## config.mk

```make
export PLATFORM = asap7
export DESIGN_NAME = mem_req_sequencer_flat
export DESIGN_NICKNAME = d
export VERILOG_FILES = /design/src/rtl/mem_req_sequencer_if.sv /design/src/rtl/mem_req_sequencer.sv /design/src/flat_wrapper.sv
export SDC_FILE = /design/constraint.sdc
export NUM_CORES = 1
export LEC_CHECK = 0
export ABC_AREA = 1
export BUFFER_PORTS_ARGS = -buffer_cell BUFx3_ASAP7_75t_R
export CORE_MARGIN = 1
export CORE_UTILIZATION = 30
export CORNER = TC
export CTS_CLUSTER_SIZE = 28
export DETAILED_ROUTE_END_ITERATION = 8
export SLEW_MARGIN = 10
export SYNTH_ARGS = -nofsm -noshare
export SYNTH_HDL_FRONTEND = slang
export SYNTH_SLANG_ARGS = --single-unit
```

## constraint.sdc

```tcl
# times in ps, capacitances in fF
create_clock -name clk -period 290 [get_ports clk]
set_clock_uncertainty 15 [all_clocks]
set_input_delay 14.5 -clock clk [delete_from_list [all_inputs] [get_ports clk]]
set_output_delay 14.5 -clock clk [all_outputs]
set_load 0.5 [all_outputs]
```

## src/rtl/mem_req_sequencer_if.sv

```systemverilog
// rtl/mem_req_sequencer_if.sv - request, response and controller-side signal bundle for mem_req_sequencer
interface mem_req_sequencer_if #(
    parameter int ADDR_W = 5,
    parameter int DATA_W = 16
);
    // upstream request channel
    logic              req_valid;
    logic              req_ready;
    logic              req_we;
    logic [ADDR_W-1:0] req_addr;
    logic [DATA_W-1:0] req_wdata;

    // controller strobes and data
    logic              enable_write;
    logic              enable_read;
    logic [ADDR_W-1:0] addr_mm;
    logic [DATA_W-1:0] data_in;
    logic [DATA_W-1:0] data_out;

    // read response channel
    logic              rsp_valid;
    logic [DATA_W-1:0] rsp_data;
    logic              rsp_ready;

    logic              busy;

    // master is the environment: the upstream client plus the memory controller
    modport master (
        output req_valid, req_we, req_addr, req_wdata, rsp_ready, data_out,
        input  req_ready, enable_write, enable_read, addr_mm, data_in,
               rsp_valid, rsp_data, busy
    );

    modport slave (
        input  req_valid, req_we, req_addr, req_wdata, rsp_ready, data_out,
        output req_ready, enable_write, enable_read, addr_mm, data_in,
               rsp_valid, rsp_data, busy
    );
endinterface

```

## src/rtl/mem_req_sequencer.sv

```systemverilog
// rtl/mem_req_sequencer.sv - request FIFO and strobe sequencer in front of the memory controller (optional stats via MEM_REQ_SEQ_STATS_EN)
module mem_req_sequencer #(
    parameter int ADDR_W     = 5,
    parameter int DATA_W     = 16,
    parameter int FIFO_DEPTH = 4,
    parameter int RD_LAT     = 3
) (
    input  logic                   clk,
    input  logic                   rst,
    mem_req_sequencer_if.slave     bus
`ifdef MEM_REQ_SEQ_STATS_EN
    ,
    output logic [DATA_W-1:0]      wr_count,
    output logic [DATA_W-1:0]      rd_count
`endif
);
    localparam int PTR_W = $clog2(FIFO_DEPTH);
    localparam int CNT_W = (RD_LAT > 1) ? $clog2(RD_LAT) : 1;
    localparam int ENT_W = 1 + ADDR_W + DATA_W;
    localparam logic [PTR_W:0] DEPTH_CNT = FIFO_DEPTH[PTR_W:0];
    localparam logic [CNT_W-1:0] CNT_INIT = CNT_W'(RD_LAT - 1);

    typedef enum logic [1:0] {S_IDLE, S_WRITE, S_READ, S_RESP} state_t;

    logic [ENT_W-1:0]  fifo_mem [FIFO_DEPTH];
    logic [PTR_W-1:0]  wr_ptr_q, rd_ptr_q;
    logic [PTR_W:0]    count_q;
    logic              full, empty, push, pop;
    logic              head_we;
    logic [ADDR_W-1:0] head_addr;
    logic [DATA_W-1:0] head_wdata;

    state_t            state_q, state_d;
    logic [CNT_W-1:0]  cnt_q, cnt_d;
    logic              en_wr_q, en_wr_d;
    logic              en_rd_q, en_rd_d;
    logic [ADDR_W-1:0] addr_q, addr_d;
    logic [DATA_W-1:0] din_q, din_d;
    logic              rsp_valid_q, rsp_valid_d;
    logic [DATA_W-1:0] rsp_data_q, rsp_data_d;

    // a full FIFO refuses the push even when the sequencer pops in the same cycle
    assign full  = (count_q == DEPTH_CNT);
    assign empty = (count_q == '0);
    assign push  = bus.req_valid && !full;

    assign {head_we, head_addr, head_wdata} = fifo_mem[rd_ptr_q];

    // FIFO storage; contents need no reset because count_q gates every read
    always_ff @(posedge clk) begin
        if (push) fifo_mem[wr_ptr_q] <= {bus.req_we, bus.req_addr, bus.req_wdata};
    end

    // FIFO pointers and occupancy; pointers wrap naturally at the power-of-two depth
    always_ff @(posedge clk or posedge rst) begin
        if (rst) begin
            wr_ptr_q <= '0;
            rd_ptr_q <= '0;
            count_q  <= '0;
        end else begin
            if (push) wr_ptr_q <= wr_ptr_q + 1'b1;
            if (pop)  rd_ptr_q <= rd_ptr_q + 1'b1;
            case ({push, pop})
                2'b10:   count_q <= count_q + 1'b1;
                2'b01:   count_q <= count_q - 1'b1;
                default: count_q <= count_q;
            endcase
        end
    end

    // sequencer state and registered controller/response outputs
    always_ff @(posedge clk or posedge rst) begin
        if (rst) begin
            state_q     <= S_IDLE;
            cnt_q       <= '0;
            en_wr_q     <= 1'b0;
            en_rd_q     <= 1'b0;
            addr_q      <= '0;
            din_q       <= '0;
            rsp_valid_q <= 1'b0;
            rsp_data_q  <= '0;
        end else begin
            state_q     <= state_d;
            cnt_q       <= cnt_d;
            en_wr_q     <= en_wr_d;
            en_rd_q     <= en_rd_d;
            addr_q      <= addr_d;
            din_q       <= din_d;
            rsp_valid_q <= rsp_valid_d;
            rsp_data_q  <= rsp_data_d;
        end
    end

    // next-state logic; returning to IDLE after every transaction forces a low cycle on the strobes
    always_comb begin
        state_d     = state_q;
        cnt_d       = cnt_q;
        en_wr_d     = en_wr_q;
        en_rd_d     = en_rd_q;
        addr_d      = addr_q;
        din_d       = din_q;
        rsp_valid_d = rsp_valid_q;
        rsp_data_d  = rsp_data_q;
        pop         = 1'b0;
        case (state_q)
            S_IDLE: begin
                if (!empty) begin
                    pop    = 1'b1;
                    addr_d = head_addr;
                    if (head_we) begin
                        din_d   = head_wdata;
                        en_wr_d = 1'b1;
                        state_d = S_WRITE;
                    end else begin
                        en_rd_d = 1'b1;
                        cnt_d   = CNT_INIT;
                        state_d = S_READ;
                    end
                end
            end
            S_WRITE: begin
                en_wr_d = 1'b0;
                state_d = S_IDLE;
            end
            S_READ: begin
                if (cnt_q == '0) begin
                    rsp_data_d  = bus.data_out;
                    en_rd_d     = 1'b0;
                    rsp_valid_d = 1'b1;
                    state_d     = S_RESP;
                end else begin
                    cnt_d = cnt_q - 1'b1;
                end
            end
            S_RESP: begin
                if (bus.rsp_ready) begin
                    rsp_valid_d = 1'b0;
                    state_d     = S_IDLE;
                end
            end
            default: state_d = S_IDLE;
        endcase
    end

    assign bus.req_ready    = !full;
    assign bus.busy         = !empty || (state_q != S_IDLE);
    assign bus.enable_write = en_wr_q;
    assign bus.enable_read  = en_rd_q;
    assign bus.addr_mm      = addr_q;
    assign bus.data_in      = din_q;
    assign bus.rsp_valid    = rsp_valid_q;
    assign bus.rsp_data     = rsp_data_q;

`ifdef MEM_REQ_SEQ_STATS_EN
    logic [DATA_W-1:0] wr_cnt_q, rd_cnt_q;

    // saturating transaction counters: writes counted in WRITE, reads at the response handshake
    always_ff @(posedge clk or posedge rst) begin
        if (rst) begin
            wr_cnt_q <= '0;
            rd_cnt_q <= '0;
        end else begin
            if (state_q == S_WRITE && wr_cnt_q != {DATA_W{1'b1}})
                wr_cnt_q <= wr_cnt_q + 1'b1;
            if (state_q == S_RESP && bus.rsp_ready && rd_cnt_q != {DATA_W{1'b1}})
                rd_cnt_q <= rd_cnt_q + 1'b1;
        end
    end

    assign wr_count = wr_cnt_q;
    assign rd_count = rd_cnt_q;
`endif
endmodule

```

## src/flat_wrapper.sv

```systemverilog
// flat-port wrapper written by rule: the top's interface ports become plain ports
module mem_req_sequencer_flat 
#(
    parameter int ADDR_W     = 5,
    parameter int DATA_W     = 16,
    parameter int FIFO_DEPTH = 4,
    parameter int RD_LAT     = 3
)
  (clk, rst, bus_req_valid, bus_req_we, bus_req_addr, bus_req_wdata, bus_rsp_ready, bus_data_out, bus_req_ready, bus_enable_write, bus_enable_read, bus_addr_mm, bus_data_in, bus_rsp_valid, bus_rsp_data, bus_busy);
  mem_req_sequencer_if #(.ADDR_W(ADDR_W), .DATA_W(DATA_W)) bus_i ();
  input  logic clk;
  input  logic rst;
  input wire logic [$bits(bus_i.req_valid)-1:0] bus_req_valid;
  input wire logic [$bits(bus_i.req_we)-1:0] bus_req_we;
  input wire logic [$bits(bus_i.req_addr)-1:0] bus_req_addr;
  input wire logic [$bits(bus_i.req_wdata)-1:0] bus_req_wdata;
  input wire logic [$bits(bus_i.rsp_ready)-1:0] bus_rsp_ready;
  input wire logic [$bits(bus_i.data_out)-1:0] bus_data_out;
  output wire logic [$bits(bus_i.req_ready)-1:0] bus_req_ready;
  output wire logic [$bits(bus_i.enable_write)-1:0] bus_enable_write;
  output wire logic [$bits(bus_i.enable_read)-1:0] bus_enable_read;
  output wire logic [$bits(bus_i.addr_mm)-1:0] bus_addr_mm;
  output wire logic [$bits(bus_i.data_in)-1:0] bus_data_in;
  output wire logic [$bits(bus_i.rsp_valid)-1:0] bus_rsp_valid;
  output wire logic [$bits(bus_i.rsp_data)-1:0] bus_rsp_data;
  output wire logic [$bits(bus_i.busy)-1:0] bus_busy;
  assign bus_i.req_valid = bus_req_valid;
  assign bus_i.req_we = bus_req_we;
  assign bus_i.req_addr = bus_req_addr;
  assign bus_i.req_wdata = bus_req_wdata;
  assign bus_i.rsp_ready = bus_rsp_ready;
  assign bus_i.data_out = bus_data_out;
  assign bus_req_ready = bus_i.req_ready;
  assign bus_enable_write = bus_i.enable_write;
  assign bus_enable_read = bus_i.enable_read;
  assign bus_addr_mm = bus_i.addr_mm;
  assign bus_data_in = bus_i.data_in;
  assign bus_rsp_valid = bus_i.rsp_valid;
  assign bus_rsp_data = bus_i.rsp_data;
  assign bus_busy = bus_i.busy;
  mem_req_sequencer #(.ADDR_W(ADDR_W), .DATA_W(DATA_W), .FIFO_DEPTH(FIFO_DEPTH), .RD_LAT(RD_LAT)) u_core (.clk(clk), .rst(rst), .bus(bus_i));
endmodule
```

## asap7_excerpts/config.mk

```make
# Some lines of asap7/config.mk
# The design's config.mk overrides what is set with ?=.
export DONT_USE_CELLS          = *x1p*_ASAP7* *xp*_ASAP7*
export DONT_USE_CELLS          += SDF* ICG*
export PLACE_DENSITY ?= 0.60
export MIN_ROUTING_LAYER       ?= M2
export MIN_CLK_ROUTING_LAYER   ?= M4
export MAX_ROUTING_LAYER       ?= M7
```

## asap7_excerpts/tech.lef

```lef
# Some lines of asap7/lef/asap7_tech_1x_201209.lef
LAYER M1
  TYPE ROUTING ;
  DIRECTION VERTICAL ;
  PITCH 0.036 ;
  WIDTH 0.018 ;
END M1
LAYER M2
  TYPE ROUTING ;
  DIRECTION HORIZONTAL ;
  WIDTH 0.018 ;
  PITCH 0.045 0.036 ;
END M2
LAYER M3
  TYPE ROUTING ;
  DIRECTION VERTICAL ;
  PITCH 0.036 ;
  WIDTH 0.018 ;
END M3
LAYER M4
  TYPE ROUTING ;
  DIRECTION HORIZONTAL ;
  PITCH 0.048 ;
  WIDTH 0.024 ;
END M4
LAYER M5
  TYPE ROUTING ;
  DIRECTION VERTICAL ;
  PITCH 0.048 ;
  WIDTH 0.024 ;
END M5
LAYER M6
  TYPE ROUTING ;
  DIRECTION HORIZONTAL ;
  PITCH 0.064 ;
  WIDTH 0.032 ;
END M6
LAYER M7
  TYPE ROUTING ;
  DIRECTION VERTICAL ;
  PITCH 0.064 ;
  WIDTH 0.032 ;
  TYPE ROUTING ;
  DIRECTION VERTICAL ;
END M7
# Some lines of asap7/lef/asap7sc7p5t_28_R_1x_220121a.lef
SITE asap7sc7p5t
  CLASS CORE ;
  SIZE 0.054 BY 0.270 ;
END asap7sc7p5t
```

## asap7_excerpts/setRC.tcl

```tcl
# Some lines of asap7/setRC.tcl
# Resistance in kohm and capacitance in fF, per um of wire. Final timing uses extracted values instead.
set_layer_rc -layer M2 -resistance 4.62311E-02 -capacitance 1.84542E-01
set_layer_rc -layer M3 -resistance 3.63251E-02 -capacitance 1.53955E-01
set_layer_rc -layer M4 -resistance 2.03083E-02 -capacitance 1.89434E-01
set_layer_rc -layer M5 -resistance 1.93005E-02 -capacitance 1.71593E-01
set_layer_rc -layer M6 -resistance 1.18619E-02 -capacitance 1.76146E-01
set_layer_rc -layer M7 -resistance 1.25311E-02 -capacitance 1.47030E-01
set_wire_rc -signal -resistance 3.23151E-02 -capacitance 1.73323E-01
set_wire_rc -clock -resistance 5.13971E-02 -capacitance 1.44549E-01
```

## asap7_excerpts/cells.lib

```liberty
/* Excerpt of the cell library that the flow read, with its values unchanged. Cells: for some kinds
   of gate, the type with the most total area after synthesis (run 1). Some cells of the worst setup
   path after layout (run 1) are included. Delay tables are given for some arcs of that path, cut to
   the rows and columns near its slews and loads. Of an arc's conditions, only those that set its
   delay on the path are kept. Further tables are examples, with their first few index points only.
   All files have the units and conditions of the first. Everything else is left out. */
/* asap7/lib/NLDM/asap7sc7p5t_AO_RVT_TT_nldm_211120.lib.gz */
library (asap7sc7p5t_AO_RVT_TT_nldm_211120) {
  delay_model : table_lookup;
  capacitive_load_unit (1,ff);
  leakage_power_unit : "1pW";
  time_unit : "1ps";
  voltage_unit : "1V";
  nom_temperature : 25;
  nom_voltage : 0.7;
  operating_conditions (PVT_0P7V_25C) {
    process : 1;
    temperature : 25;
    voltage : 0.7;
  }
  cell (AO21x1_ASAP7_75t_R) {
    area : 0.08748;
    leakage_power () {
      value : 121.333;
    }
    pin (Y) {
      direction : output;
      function : "(A1 * A2) + (B)";
    }
    pin (A1) {
      direction : input;
      capacitance : 0.556025;
      rise_capacitance : 0.556025;
      fall_capacitance : 0.547479;
    }
    pin (A2) {
      direction : input;
      capacitance : 0.57002;
      rise_capacitance : 0.57002;
      fall_capacitance : 0.56961;
    }
    pin (B) {
      direction : input;
      capacitance : 0.570737;
      rise_capacitance : 0.56451;
      fall_capacitance : 0.570737;
    }
  }
}
/* asap7/lib/NLDM/asap7sc7p5t_INVBUF_RVT_TT_nldm_220122.lib.gz */
library (asap7sc7p5t_INVBUF_RVT_TT_nldm_211120) {
  lu_table_template (delay_template_7x7_x1) {
    variable_1 : input_net_transition;
    variable_2 : total_output_net_capacitance;
  }
  cell (BUFx10_ASAP7_75t_R) {
    area : 0.20412;
    pin (Y) {
      direction : output;
      function : "A";
      timing () {
        related_pin : "A";
        timing_sense : positive_unate;
        timing_type : combinational;
        cell_rise (delay_template_7x7_x1) {
          index_1 ("5, 10, 20, 40");
          index_2 ("23.04, 46.08");
          values ( \
            "28.3216, 38.2094", \
            "29.9864, 39.885", \
            "33.5254, 43.3769", \
            "39.7424, 49.6565" \
          );
        }
      }
    }
    pin (A) {
      direction : input;
      capacitance : 1.20694;
      rise_capacitance : 1.20694;
      fall_capacitance : 1.20673;
    }
  }
}
/* asap7/lib/NLDM/asap7sc7p5t_OA_RVT_TT_nldm_211120.lib.gz */
library (asap7sc7p5t_OA_RVT_TT_nldm_211120) {
  lu_table_template (delay_template_7x7_x1) {
    variable_1 : input_net_transition;
    variable_2 : total_output_net_capacitance;
  }
  cell (OA21x2_ASAP7_75t_R) {
    area : 0.10206;
    pin (Y) {
      direction : output;
      function : "(A1 * B) + (A2 * B)";
      timing () {
        related_pin : "A1";
        timing_sense : positive_unate;
        timing_type : combinational;
        cell_rise (delay_template_7x7_x1) {
          index_1 ("20, 40");
          index_2 ("5.76, 11.52");
          values ( \
            "35.859, 47.6353", \
            "41.488, 53.3278" \
          );
        }
      }
    }
    pin (A1) {
      direction : input;
      capacitance : 0.554684;
      rise_capacitance : 0.547145;
      fall_capacitance : 0.554684;
    }
    pin (A2) {
      direction : input;
      capacitance : 0.584891;
      rise_capacitance : 0.583924;
      fall_capacitance : 0.584891;
    }
    pin (B) {
      direction : input;
      capacitance : 0.572654;
      rise_capacitance : 0.572654;
      fall_capacitance : 0.565111;
    }
  }
  cell (OAI21x1_ASAP7_75t_R) {
    area : 0.11664;
    leakage_power () {
      value : 140.085;
    }
    pin (Y) {
      direction : output;
      function : "(!A1 * !A2) + (!B)";
      timing () {
        related_pin : "B";
        timing_sense : negative_unate;
        timing_type : combinational;
        when : "(!A1 * A2)";
        cell_rise (delay_template_7x7_x1) {
          index_1 ("10, 20, 40");
          index_2 ("0.72, 1.44");
          values ( \
            "7.60253, 9.22537", \
            "10.0604, 12.2765", \
            "13.3827, 16.5399" \
          );
        }
      }
    }
    pin (A1) {
      direction : input;
      capacitance : 1.1124;
      rise_capacitance : 1.1124;
      fall_capacitance : 1.09705;
    }
    pin (A2) {
      direction : input;
      capacitance : 0.952497;
      rise_capacitance : 0.952497;
      fall_capacitance : 0.952422;
    }
    pin (B) {
      direction : input;
      capacitance : 1.25069;
      rise_capacitance : 1.24855;
      fall_capacitance : 1.25069;
    }
  }
}
/* asap7/lib/NLDM/asap7sc7p5t_SEQ_RVT_TT_nldm_220123.lib */
library (asap7sc7p5t_SEQ_RVT_TT_nldm_220123) {
  lu_table_template (delay_template_7x7) {
    variable_1 : input_net_transition;
    variable_2 : total_output_net_capacitance;
  }
  power_lut_template (passive_power_template_7x1) {
    variable_1 : input_transition_time;
  }
  cell (DFFASRHQNx1_ASAP7_75t_R) {
    area : 0.37908;
    pin (QN) {
      direction : output;
      function : "IQN";
      timing () {
        related_pin : "CLK";
        timing_sense : non_unate;
        timing_type : rising_edge;
        cell_fall (delay_template_7x7) {
          index_1 ("10, 20");
          index_2 ("1.44, 2.88");
          values ( \
            "59.8579, 68.9454", \
            "63.2169, 72.3062" \
          );
        }
      }
    }
    pin (CLK) {
      direction : input;
      capacitance : 0.462899;
      rise_capacitance : 0.462899;
      fall_capacitance : 0.461096;
    }
    pin (D) {
      direction : input;
      capacitance : 0.561679;
      rise_capacitance : 0.561679;
      fall_capacitance : 0.558755;
    }
    pin (RESETN) {
      direction : input;
      capacitance : 0.73979;
      rise_capacitance : 0.73979;
      fall_capacitance : 0.737324;
    }
    pin (SETN) {
      direction : input;
      capacitance : 1.07945;
      rise_capacitance : 1.07724;
      fall_capacitance : 1.07945;
    }
    ff (IQN,IQNN) {
      clear : "!SETN";
      clocked_on : "CLK";
      next_state : "!D";
      preset : "!RESETN";
    }
  }
  cell (DFFHQNx1_ASAP7_75t_R) {
    area : 0.2916;
    leakage_power () {
      value : 229.737;
    }
    pin (QN) {
      direction : output;
      function : "IQN";
    }
    pin (CLK) {
      direction : input;
      capacitance : 0.474736;
      rise_capacitance : 0.474467;
      fall_capacitance : 0.474736;
      internal_power () {
        when : "(!D * !QN)";
        fall_power (passive_power_template_7x1) {
          index_1 ("5, 10");
          values ( \
            "0.573837, 0.570405" \
          );
        }
      }
    }
    pin (D) {
      direction : input;
      capacitance : 0.558822;
      rise_capacitance : 0.558822;
      fall_capacitance : 0.555706;
    }
    ff (IQN,IQNN) {
      clocked_on : "CLK";
      next_state : "!D";
    }
  }
}
/* asap7/lib/NLDM/asap7sc7p5t_SIMPLE_RVT_TT_nldm_211120.lib.gz */
library (asap7sc7p5t_SIMPLE_RVT_TT_nldm_211120) {
  lu_table_template (delay_template_7x7_x1) {
    variable_1 : input_net_transition;
    variable_2 : total_output_net_capacitance;
  }
  cell (AND3x2_ASAP7_75t_R) {
    area : 0.10206;
    pin (Y) {
      direction : output;
      function : "(A * B * C)";
      timing () {
        related_pin : "A";
        timing_sense : positive_unate;
        timing_type : combinational;
        cell_rise (delay_template_7x7_x1) {
          index_1 ("20, 40");
          index_2 ("1.44, 2.88");
          values ( \
            "31.0709, 35.2807", \
            "36.7671, 40.9843" \
          );
        }
      }
    }
    pin (A) {
      direction : input;
      capacitance : 0.590458;
      rise_capacitance : 0.589166;
      fall_capacitance : 0.590458;
    }
    pin (B) {
      direction : input;
      capacitance : 0.550805;
      rise_capacitance : 0.550805;
      fall_capacitance : 0.539369;
    }
    pin (C) {
      direction : input;
      capacitance : 0.584114;
      rise_capacitance : 0.584114;
      fall_capacitance : 0.571866;
    }
  }
  cell (NAND2x1_ASAP7_75t_R) {
    area : 0.08748;
    leakage_power () {
      value : 91.2355;
    }
    pin (Y) {
      direction : output;
      function : "(!A) + (!B)";
      timing () {
        related_pin : "B";
        timing_sense : negative_unate;
        timing_type : combinational;
        cell_fall (delay_template_7x7_x1) {
          index_1 ("40, 80");
          index_2 ("0.72, 1.44");
          values ( \
            "12.9037, 16.8992", \
            "15.9811, 21.3879" \
          );
        }
      }
    }
    pin (A) {
      direction : input;
      capacitance : 0.990183;
      rise_capacitance : 0.990183;
      fall_capacitance : 0.953971;
    }
    pin (B) {
      direction : input;
      capacitance : 0.990331;
      rise_capacitance : 0.988843;
      fall_capacitance : 0.990331;
    }
  }
  cell (NAND2x2_ASAP7_75t_R) {
    area : 0.1458;
    pin (Y) {
      direction : output;
      function : "(!A) + (!B)";
      timing () {
        related_pin : "A";
        timing_sense : negative_unate;
        timing_type : combinational;
        cell_rise (delay_template_7x7_x1) {
          index_1 ("20, 40");
          index_2 ("1.44, 2.88, 5.76");
          values ( \
            "15.6461, 18.69, 24.5359", \
            "21.1904, 25.2834, 32.0861" \
          );
        }
      }
    }
    pin (A) {
      direction : input;
      capacitance : 1.92205;
      rise_capacitance : 1.92205;
      fall_capacitance : 1.84754;
    }
    pin (B) {
      direction : input;
      capacitance : 2.03952;
      rise_capacitance : 2.03814;
      fall_capacitance : 2.03952;
    }
  }
  cell (NOR2x1_ASAP7_75t_R) {
    area : 0.08748;
    leakage_power () {
      value : 82.0628;
    }
    pin (Y) {
      direction : output;
      function : "(!A * !B)";
    }
    pin (A) {
      direction : input;
      capacitance : 1.00136;
      rise_capacitance : 0.963743;
      fall_capacitance : 1.00136;
    }
    pin (B) {
      direction : input;
      capacitance : 1.01718;
      rise_capacitance : 1.01718;
      fall_capacitance : 1.01471;
    }
  }
}
```

Use of the excerpt's cells after synthesis (run 1) --
Instances and area:
- DFFHQNx1 | count 88, area 25.661 µm²
- DFFASRHQNx1 | count 51, area 19.333 µm²
- OAI21x1 | count 101, area 11.781 µm²
- NAND2x1 | count 113, area 9.885 µm²
- AO21x1 | count 104, area 9.098 µm²
- NOR2x1 | count 55, area 4.811 µm²
- OA21x2 | count 6, area 0.612 µm²
- NAND2x2 | count 3, area 0.437 µm²
- types not in the excerpt (19) | count 145, area 12.087 µm²
- all cells | count 666, area 93.706 µm²

Slew, load and delay along the final worst setup path (run 1) --
With extracted wires. A load is pins plus wire; the timer also models wire resistance, so a delay can differ from the table's value at that load.
Launch: path type register -> register, launch clock arrival 84.0 ps
Arcs:
- DFFASRHQNx1 | timing arc CLK to QN, transitions rise to fall, wire delay to the input 0.0 ps, input transition 14.8 ps, load capacitance 2.79 fF, cell delay 69.9 ps, output arrival 153.9 ps
- NAND2x2 | timing arc A to Y, transitions fall to rise, wire delay to the input 0.3 ps, input transition 37.9 ps, load capacitance 4.12 fF, cell delay 27.3 ps, output arrival 181.5 ps
- OA21x2 | timing arc A1 to Y, transitions rise to rise, wire delay to the input 0.2 ps, input transition 30.6 ps, load capacitance 6.27 fF, cell delay 39.3 ps, output arrival 220.9 ps
- AND3x2 | timing arc A to Y, transitions rise to rise, wire delay to the input 1.6 ps, input transition 34.8 ps, load capacitance 2.07 fF, cell delay 37.1 ps, output arrival 259.6 ps
- BUFx10 | timing arc A to Y, transitions rise to rise, wire delay to the input 0.2 ps, input transition 17.7 ps, load capacitance 32.65 fF, cell delay 31.1 ps, output arrival 290.9 ps
- NAND2x1 | timing arc B to Y, transitions rise to fall, wire delay to the input 15.7 ps, input transition 61.7 ps, load capacitance 1.27 fF, cell delay 18.2 ps, output arrival 324.8 ps
- OAI21x1 | timing arc B to Y, transitions fall to rise, wire delay to the input 0.0 ps, input transition 21.9 ps, load capacitance 0.77 fF, cell delay 10.5 ps, output arrival 335.4 ps
End of the path: data arrival time 335.4 ps, data required time 342.9 ps, slack 7.5 ps

==> results.toml, run 1 <==
[clock_tree]
clock_sinks = 139
cts_tree = "done"
clock_path_buffers = 2
cts_buffers = 17
clock-root-buffer = "BUFx4"
clk_latency_ps = 84
h-tree-depth = 4
clk_pin_slew_ps = 15

[placed_design]
pre_cts_ws_ps = 7.95
gp_congestion = 0.522
place_area_um2 = 105
io_buffers = 83
hpwl_um = 1220

[setup_path]
cp-endpoint = "u_core.fifo_mem[3][9]$_DFFE_PP_"
r2r-start = "u_core.count_q[0]$_DFFE_PP0P_"
ff2ff_path_depth = 6
critPathSlowestCell = "DFFASRHQNx1"
arrival_ps = 335
crit_chain = "NAND2x2 > OA21x2 > AND3x2 > BUFx10 > NAND2x1 > OAI21x1"
path_class = "reg2reg"
critPathMaxFanout = 28
rrSetupSlack_ps = 7
crit_start = "u_core.count_q[0]$_DFFE_PP0P_"
cp.required_ps = 343
worst_path_largest_cell_delay_ps = 70
startpoint_type = "flip-flop"
r2r_end = "u_core.fifo_mem[3][9]$_DFFE_PP_"
endpoint_kind = "flip-flop"

[synth]
synth-xor-area-share_pct = 0.685
synth.most_common_cell = "NAND2x1"
synth_top_cells_by_area = "DFFHQNx1 (27%), DFFASRHQNx1 (21%), OAI21x1 (13%), NAND2x1 (11%), AO21x1 (9.7%)"
yosysSeqAreaShare_pct = 48.0
synthCells = 666
ys_seq_elements = 139
synth_commonest_cells = "NAND2x1 (113), AO21x1 (104), OAI21x1 (101), DFFHQNx1 (88), NOR2x1 (55)"
synth_area_um2 = 93.7
syn_area_per_cell_um2 = 0.141
synth_area_leader_cell = "DFFHQNx1"
yosysWarnings = 1
synth_top_area_share_pct = 27.4
ys.flop_type = "DFFHQNx1"
synthSimpleGateAreaFrac_pct = 18.3
synth_comb_area_leader = "compound AO/OA/AOI/OAI gates"
yosysUniqueCellTypes = 27
synth_compound_area_share_pct = 25.1
synthAdderAreaFrac_pct = 0
synth-async-reset-ratio_pct = 36.7

[floorplanning]
die_w_um = 19.7
die_h_um = 19.7
ios = 84
die_area_um2 = 387
row_count = 65
core_um2 = 309
start_util_pct = 30.3

[sta]
drv_slew = 0
fin_crit_ps = 283
fin_ws_ps = 7.48
post-route-period-util_pct = 97.4
rsz0062_at_grt = "yes"
slew_headroom_pct = 63.1
hold_violations = 0
finalSetupViolCount = 0
tightest_slew_ps = 118
clock.fmax_mhz = 3540

[cells_and_area]
final_nets = 1032
design_area_um2 = 124
fill_cells = 1511
diodes = 0
synthToLayoutAreaGrowth_pct = 32.8
drive_above_1_share_pct = 37.3
final_util_pct = 40.3

[worst_hold_path]
whs_path_depth = 7
hold_path.class = "in2reg"

[route]
wl_um = 1840
drcViolationCount = 0
drt-initial-drc-count = 98
vias = 6550
viasPerCell = 5.78
ant_nets = 0
drtPass1Iterations = 3
routedWlPerCell_um = 1.62

[global_routing]
first_global_vias = 6194
overflow = 0
grt_max_degree = 35
grt_pass1_wl_um = 3010
grtUsageTotal_pct = 6.00

[run]
maxCapViolCount = 0

[status]
status = "complete, no violations"

[power]
ir_worst_vdd_mv = 6.11
p_per_area_nw_per_um2 = 27100
leakagePower_nw = 99.0
==> worst max-delay path, delay by kind of cell (launching register included) <==
family / cells / cell delay (ps)
AND/OR/NAND/NOR: 3 / 83
flip-flops: 1 / 70
AO/OA/AOI/OAI: 2 / 50
buffers and inverters: 1 / 31
==> per-layer routing <==
metal	track usage, %	vias up	routed length, um
M7	0	-	0
M6	0	0	0
M5	1.72	0	49
M4	2.12	49	115
M3	11.7	221	871
M2	13.8	3531	800
M1	-	2749	-
==> layout by cell type, fill, tap and decap left out <==
cell / count
AOI21x1: 3
BUFx2: 183
NAND3x1: 1
OAI21x1: 101
AND2x4: 1
AOI22x1: 1
BUFx3: 104
XOR2x2: 4
AND3x1: 5
OAI22x1: 1
INVx3: 6
AO21x2: 14
BUFx4: 1
TIEHIx1: 51
BUFx10: 24
AND2x2: 6
NOR2x1: 54
INVx1: 52
NAND2x2: 3
DFFASRHQNx1: 51
DFFHQNx1: 88
NOR2x2: 2
OR2x2: 1
AO21x1: 104
INVx5: 3
AND3x2: 2
OR3x1: 4
NAND2x1: 113
INVx2: 6
BUFx6f: 8
OA21x2: 6
==> power breakdown <==
group	internal [mW]	switching (mW)
registers	1.07	0.216
logic	0.779	0.749
clock network	0.332	0.231
==> layout make-up <==
| cell class | instances | area, um^2 | area share (%) |
|---|---|---|---|
| clock inverter | 8 | 0.671 | 0.539 |
| timing repair buffer | 296 | 24.1 | 19.3 |
| inverter | 59 | 2.70 | 2.17 |
| multi-input combinational | 426 | 41.5 | 33.3 |
| sequential | 139 | 45.0 | 36.2 |
| tie | 51 | 2.23 | 1.79 |
| clock buffer | 24 | 4.53 | 3.64 |
| tap | 130 | 3.79 | 3.05 |
==> through the flow <==
stage / power [mW] / instances / hold slack (ps) / setup TNS, ps
global placement: 2.73 / 915 / 23.0 / 0
CTS: 3.38 / 1121 / 0.0229 / 0
global route: 3.51 / 1133 / 0.777 / -1.56
detailed placement: 2.74 / 915 / 23.4 / 0
floorplan: 2.48 / 716 / 6.62 / 0
finish: 3.38 / 1133 / 4.07 / 0
==> sequential cells by signal, indices dropped and copies added (netlist names) <==
register / count
u_core.wr_ptr_q: 2
u_core.fifo_mem: 88
u_core.bus.enable_write: 1
u_core.bus.enable_read: 1
u_core.count_q: 3
u_core.bus.rsp_data: 16
u_core.bus.data_in: 16
u_core.state_q: 2
u_core.cnt_q: 2
u_core.rd_ptr_q: 2
u_core.bus.addr_mm: 5
u_core.bus.rsp_valid: 1
==> cell families after synthesis <==
| kind of cell | count (synthesis) |
|---|---|
| DFF | 139 |
| and+or+nand+nor | 192 |
| AOI/OAI and AO/OA | 230 |
| xor gates and xnor gates | 4 |
| other | 1 |
| buffers and inverters | 100 |
==> repair_timing <==
action,in CTS,in global routing
setup buffers,0,5
pin swaps,2,3
hold buffers,174,7
gates resized for setup,2,5
hold endpoints to repair,163,7
setup endpoints to repair,1,27
==> worst min-delay path by stage <==
stage / slack [ps] / start / end
2_1_floorplan: 7 / bus_req_wdata[10] / u_core.fifo_mem[0][10]$_DFFE_PP_
3_3_place_gp: 23 / bus_data_out[10] / u_core.bus.rsp_data[10]$_DFFE_PP0P_
3_5_place_dp: 23 / bus_data_out[10] / u_core.bus.rsp_data[10]$_DFFE_PP0P_
4_1_cts: 0.02 / bus_data_out[11] / u_core.bus.rsp_data[11]$_DFFE_PP0P_
5_1_grt: 0.8 / bus_req_valid / u_core.wr_ptr_q[0]$_DFFE_PP0P_
6_report: 4 / bus_req_valid / u_core.count_q[2]$_DFFE_PP0P_
No activity file was read; power rests on OpenSTA's default activity.
==> run 2, diff against run 1 <==
- GPL_TIMING_DRIVEN: unset -> 0
- SETUP_SLACK_MARGIN: unset -> 30.0
- SKIP_CTS_REPAIR_TIMING: unset -> 1
==> run 2 against run 1 <==
Against the previous run:
- combinational power is 26% higher
- sequential share of layout area is 4.7 points lower
- total power is 15% higher
- non-clock buffer count is 72 higher
- sequential power hardly changed
- clock power is 14% higher
- core utilization is 6.0 points higher
- cell count is 6.4% higher
- worst setup slack worse by 2.8 ps
- design area is 15% higher
- flip-flop and latch count stayed put
- largest power group unchanged
- highest routed layer unchanged
==> results.toml, run 2 (synthesis gave the netlist of run 1 again) <==
[power]
power_mw = 3.87
sw_frac_of_total_pct = 35.2
p_int_mw = 2.51
p_per_area_nw_per_um2 = 27100
p_comb_share_pct = 49.9
p_seq_share_pct = 33.5
p_clk_share_pct = 16.6
ir_worst_vdd_mv = 6.45
p_sw_mw = 1.36
leakagePower_nw = 132

[setup_path]
rrSetupSlack_ps = 5
crit_chain = "NAND2x2 > NOR2x2 > BUFx3 > INVx2 > NAND2x2 > NOR2x2 > BUFx6f > NOR2x1 > AO21x2"
cp.required_ps = 351
startpoint_type = "flip-flop"
critPathSlowestCell = "DFFASRHQNx1"
arrival_ps = 346
critPathMaxFanout = 7
path_class = "reg2reg"
endpoint_kind = "flip-flop"
worst_path_largest_cell_delay_ps = 74

[worst_hold_path]
hold_path.class = "in2reg"

[clock_tree]
clk_latency_ps = 86
clock-root-buffer = "BUFx4"
clk_pin_slew_ps = 16
clock_path_buffers = 2
cts_buffers = 17
clock_sinks = 139
cts_tree = "done"
h-tree-depth = 4

[route]
routedWlPerCell_um = 1.87
drcViolationCount = 0
drt-initial-drc-count = 107
viasPerCell = 5.95
ant_nets = 0
vias = 7169
drtPass1Iterations = 3
wl_um = 2250

[floorplanning]
ios = 84
row_count = 65
die_h_um = 19.7
die_w_um = 19.7
core_um2 = 309
die_area_um2 = 387
start_util_pct = 30.3

[global_routing]
grtUsageTotal_pct = 6.17
overflow = 0
grt_max_degree = 27
grt_pass1_wl_um = 2960
first_global_vias = 5580

[cells_and_area]
mostFrequentLayoutCell = "BUFx2"
fin_cells = 1205
largest_register_ffs = 88
final_nets = 1104
drive_above_1_share_pct = 50.4
top_register = "u_core.fifo_mem"
mostFrequentLayoutCells = "BUFx2 (191), BUFx3 (119), AO21x1 (104)"
diodes = 0
synthToLayoutAreaGrowth_pct = 52.6

[sta]
fin_crit_ps = 285
tightest_slew_ps = 62.8
drv_slew = 0
holdWs_ps = 2.99
clock.fmax_mhz = 3510
post-route-period-util_pct = 98.4
finalSetupViolCount = 0
rsz0062_at_grt = "yes"
hold_violations = 0
slew_headroom_pct = 80.4

[placed_design]
hpwl_um = 1410
gp_congestion = 0.527
place_inst = 931
io_buffers = 83

[status]
status = "complete, no violations"

[run]
maxCapViolCount = 0
## run 2: final cells by class
| type | count | area [um^2] |
|---|---|---|
| tie | 51 | 2.23 |
| fill | 1510 | 166 |
| clock inverter | 6 | 0.467 |
| sequential | 139 | 45.0 |
| timing repair buffer | 327 | 29.3 |
| tap | 130 | 3.79 |
| multi-input combinational | 426 | 47.4 |
| clock buffer | 26 | 5.60 |
| inverter | 59 | 2.71 |
| buffer | 41 | 6.40 |
## run 2: path summary, 6_finish.rpt
path | startpoint | to | cells past startpoint
hold reg to reg | u_core.fifo_mem[1][17]$_DFFE_PP_ | u_core.fifo_mem[1][17]$_DFFE_PP_ | 1
min in group asynchronous | rst | u_core.bus.data_in[7]$_DFFE_PP0P_ | 8
hold / removal | bus_req_wdata[1] | u_core.fifo_mem[0][1]$_DFFE_PP_ | 6
setup / recovery | u_core.count_q[0]$_DFFE_PP0P_ | u_core.bus.data_in[5]$_DFFE_PP0P_ | 9
setup reg to reg | u_core.count_q[0]$_DFFE_PP0P_ | u_core.bus.data_in[5]$_DFFE_PP0P_ | 9
max in group asynchronous | rst | u_core.cnt_q[0]$_DFFE_PP0P_ | 10
## run 2: metrics by stage
stage	cell area, um^2	util [%]	setup WS, ps	setup TNS, ps
6_report	143	46.3	4.70	0
5_1_grt	143	46.3	-7.52	-220
4_1_cts	115	37.1	-20.2	-115
3_5_place_dp	109	35.2	-3.06	-15.9
3_3_place_gp	108	35.0	-1.55	-5.16
2_1_floorplan	97.1	-	17.0	0
## run 2: routing by layer
layer | track usage, % | routed length, um | vias up
M1 | - | - | 2893
M2 | 14.5 | 904 | 3939
M3 | 11.7 | 1150 | 285
M4 | 2.01 | 141 | 52
M5 | 2.07 | 56 | 0
M6 | 0 | 0 | 0
M7 | 0 | 0 | -
## run 2: power by group through the flow
stage                     registers [mW]  logic, mW  clock network [mW]
final                               1.30       1.93               0.644
after global routing                1.32       2.02               0.668
after CTS                           1.29       1.51               0.651
after detailed placement            1.31       1.51                   0
after global placement              1.31       1.50                   0
after floorplan                     1.29       1.22                   0
## run 2: critical path, delay by kind of cell, from the launching register on
kind	cells	cell delay [ps]
compound gates	1	26
buf+inv	3	61
flops	1	74
simple gates	5	96
==> run 3, diff against run 2 <==
- RECOVER_POWER: unset -> 100
==> run 3 against run 2 <==
Against the previous run:
- register-to-register slack is essentially flat
- die area is the same
- flip-flop and latch count is the same
- worst hold slack lost 0.17 ps
- first-iteration DRC count grew 0.93%
- cell count is the same
- largest cell class unchanged
- routed wire length is essentially flat
==> results.toml, run 3 (synthesis gave the netlist of run 1 again) <==
[clock_tree]
clk_pin_slew_ps = 16
clock_sinks = 139
clock_path_buffers = 2
clk_latency_ps = 86
cts_tree = "done"
h-tree-depth = 4
clock-root-buffer = "BUFx4"
cts_buffers = 17

[route]
drtPass1Iterations = 4
dr.max_layer_used = "M5"
viasPerCell = 5.95
wl_m3_um = 1150
drt-initial-drc-count = 108
drcViolationCount = 0
m4RoutedLength_um = 136
wl_um = 2260
routedWlPerCell_um = 1.87
wl_m2_um = 910
ant_nets = 0
vias = 7165

[sta]
tightest_slew_ps = 116
drv_slew = 0
clock.fmax_mhz = 3510
post-route-period-util_pct = 98.2
fin_tns_setup_ps = 0
fin_crit_ps = 285
finalSetupViolCount = 0
rsz0062_at_grt = "yes"
slew_headroom_pct = 63.8
hold_violations = 0

[floorplanning]
core_um2 = 309
row_count = 65
die_h_um = 19.7
die_area_um2 = 387
start_util_pct = 30.3
die_w_um = 19.7
ios = 84

[setup_path]
cp.required_ps = 351
path_class = "reg2reg"
arrival_ps = 346
worst_path_largest_cell_delay_ps = 74
endpoint_kind = "flip-flop"
critPathSlowestCell = "DFFASRHQNx1"
ff2ff_path_depth = 9
critical-path-top-delay-family = "simple AND/OR/NAND/NOR gates"
startpoint_type = "flip-flop"
path_depth = 9
critPathMaxFanout = 7
crit_chain = "NAND2x2 > NOR2x2 > BUFx3 > INVx2 > NAND2x2 > NOR2x2 > BUFx6f > NOR2x2 > AO21x2"
worst-path-buf-inv = 3
path_common_cell = "NOR2x2"

[cells_and_area]
mostFrequentLayoutCells = "BUFx2 (234), AO21x1 (104), OAI21x1 (101)"
top_register = "u_core.fifo_mem"
diodes = 0
largest_register_ffs = 88
final_nets = 1104
mostFrequentLayoutCell = "BUFx2"
synthToLayoutAreaGrowth_pct = 51.5
final_util_pct = 45.9
drive_above_1_share_pct = 50.3
design_area_um2 = 142
fill_cells = 1527

[worst_hold_path]
whs_path_depth = 6
hold_path.class = "in2reg"

[global_routing]
grtUsageTotal_pct = 6.17
grt_pass1_wl_um = 2960
overflow = 0
first_global_vias = 5580
grt_max_degree = 27

[placed_design]
io_buffers = 83
hpwl_um = 1410
gp_congestion = 0.527
place_area_um2 = 109

[status]
status = "complete, no violations"

[power]
p_per_area_nw_per_um2 = 27000
ir_worst_vdd_mv = 6.42
leakagePower_nw = 130

[run]
maxCapViolCount = 0
[run 3: final timing paths]
| kind | start | to | slack [ps] |
|---|---|---|---|
| min in group asynchronous | rst | u_core.bus.data_in[7]$_DFFE_PP0P_ | 18 |
| hold reg to reg | u_core.fifo_mem[1][17]$_DFFE_PP_ | u_core.fifo_mem[1][17]$_DFFE_PP_ | 35 |
| setup reg to reg | u_core.count_q[0]$_DFFE_PP0P_ | u_core.bus.data_in[0]$_DFFE_PP0P_ | 5 |
| setup / recovery | u_core.count_q[0]$_DFFE_PP0P_ | u_core.bus.data_in[0]$_DFFE_PP0P_ | 5 |
| max in group asynchronous | rst | u_core.bus.addr_mm[2]$_DFFE_PP0P_ | 69 |
| hold / removal | bus_req_wdata[1] | u_core.fifo_mem[0][1]$_DFFE_PP_ | 3 |
[run 3: final cells by class]
class / count / area [um^2] / area share, %
Buffer: 41 / 6.40 / 4.51
Clock buffer: 26 / 5.60 / 3.94
Clock inverter: 6 / 0.467 / 0.329
Inverter: 59 / 2.70 / 1.90
Multi-Input combinational cell: 426 / 47.4 / 33.4
Sequential cell: 139 / 45.0 / 31.7
Tap cell: 130 / 3.79 / 2.67
Tie cell: 51 / 2.23 / 1.57
Timing Repair Buffer: 327 / 28.3 / 20.0
[run 3: worst register-to-register path, stage by stage (launching register included)]
cell and delay (ps):
DFFASRHQNx1 74, NAND2x2 29, NOR2x2 19, BUFx3 22, INVx2 9, NAND2x2 13, NOR2x2 26, BUFx6f 33
NOR2x2 11, AO21x2 26
[run 3: metal layers]
layer | vias up | global-route usage [%]
M4 | 52 | 2.01
M1 | 2893 | -
M7 | - | 0
M6 | 0 | 0
M3 | 284 | 11.7
M2 | 3936 | 14.5
M5 | 0 | 2.07
[run 3: power breakdown]
part           internal (mW)  switching [mW]  leakage, nW
registers               1.07           0.227         29.0
clock network          0.411           0.233         8.95
logic                  0.996           0.901         91.8
[run 3: per-stage QoR]
stage	worst slack, ps	instances	hold slack, ps	power, mW
3_5_place_dp	-3.06	931	6.25	2.82
6_report	5.33	1205	2.82	3.84
5_1_grt	-7.52	1205	0.546	3.97
2_1_floorplan	17.0	716	1.55	2.50
4_1_cts	-20.2	963	-85.5	3.46
3_3_place_gp	-1.55	929	23.1	2.81
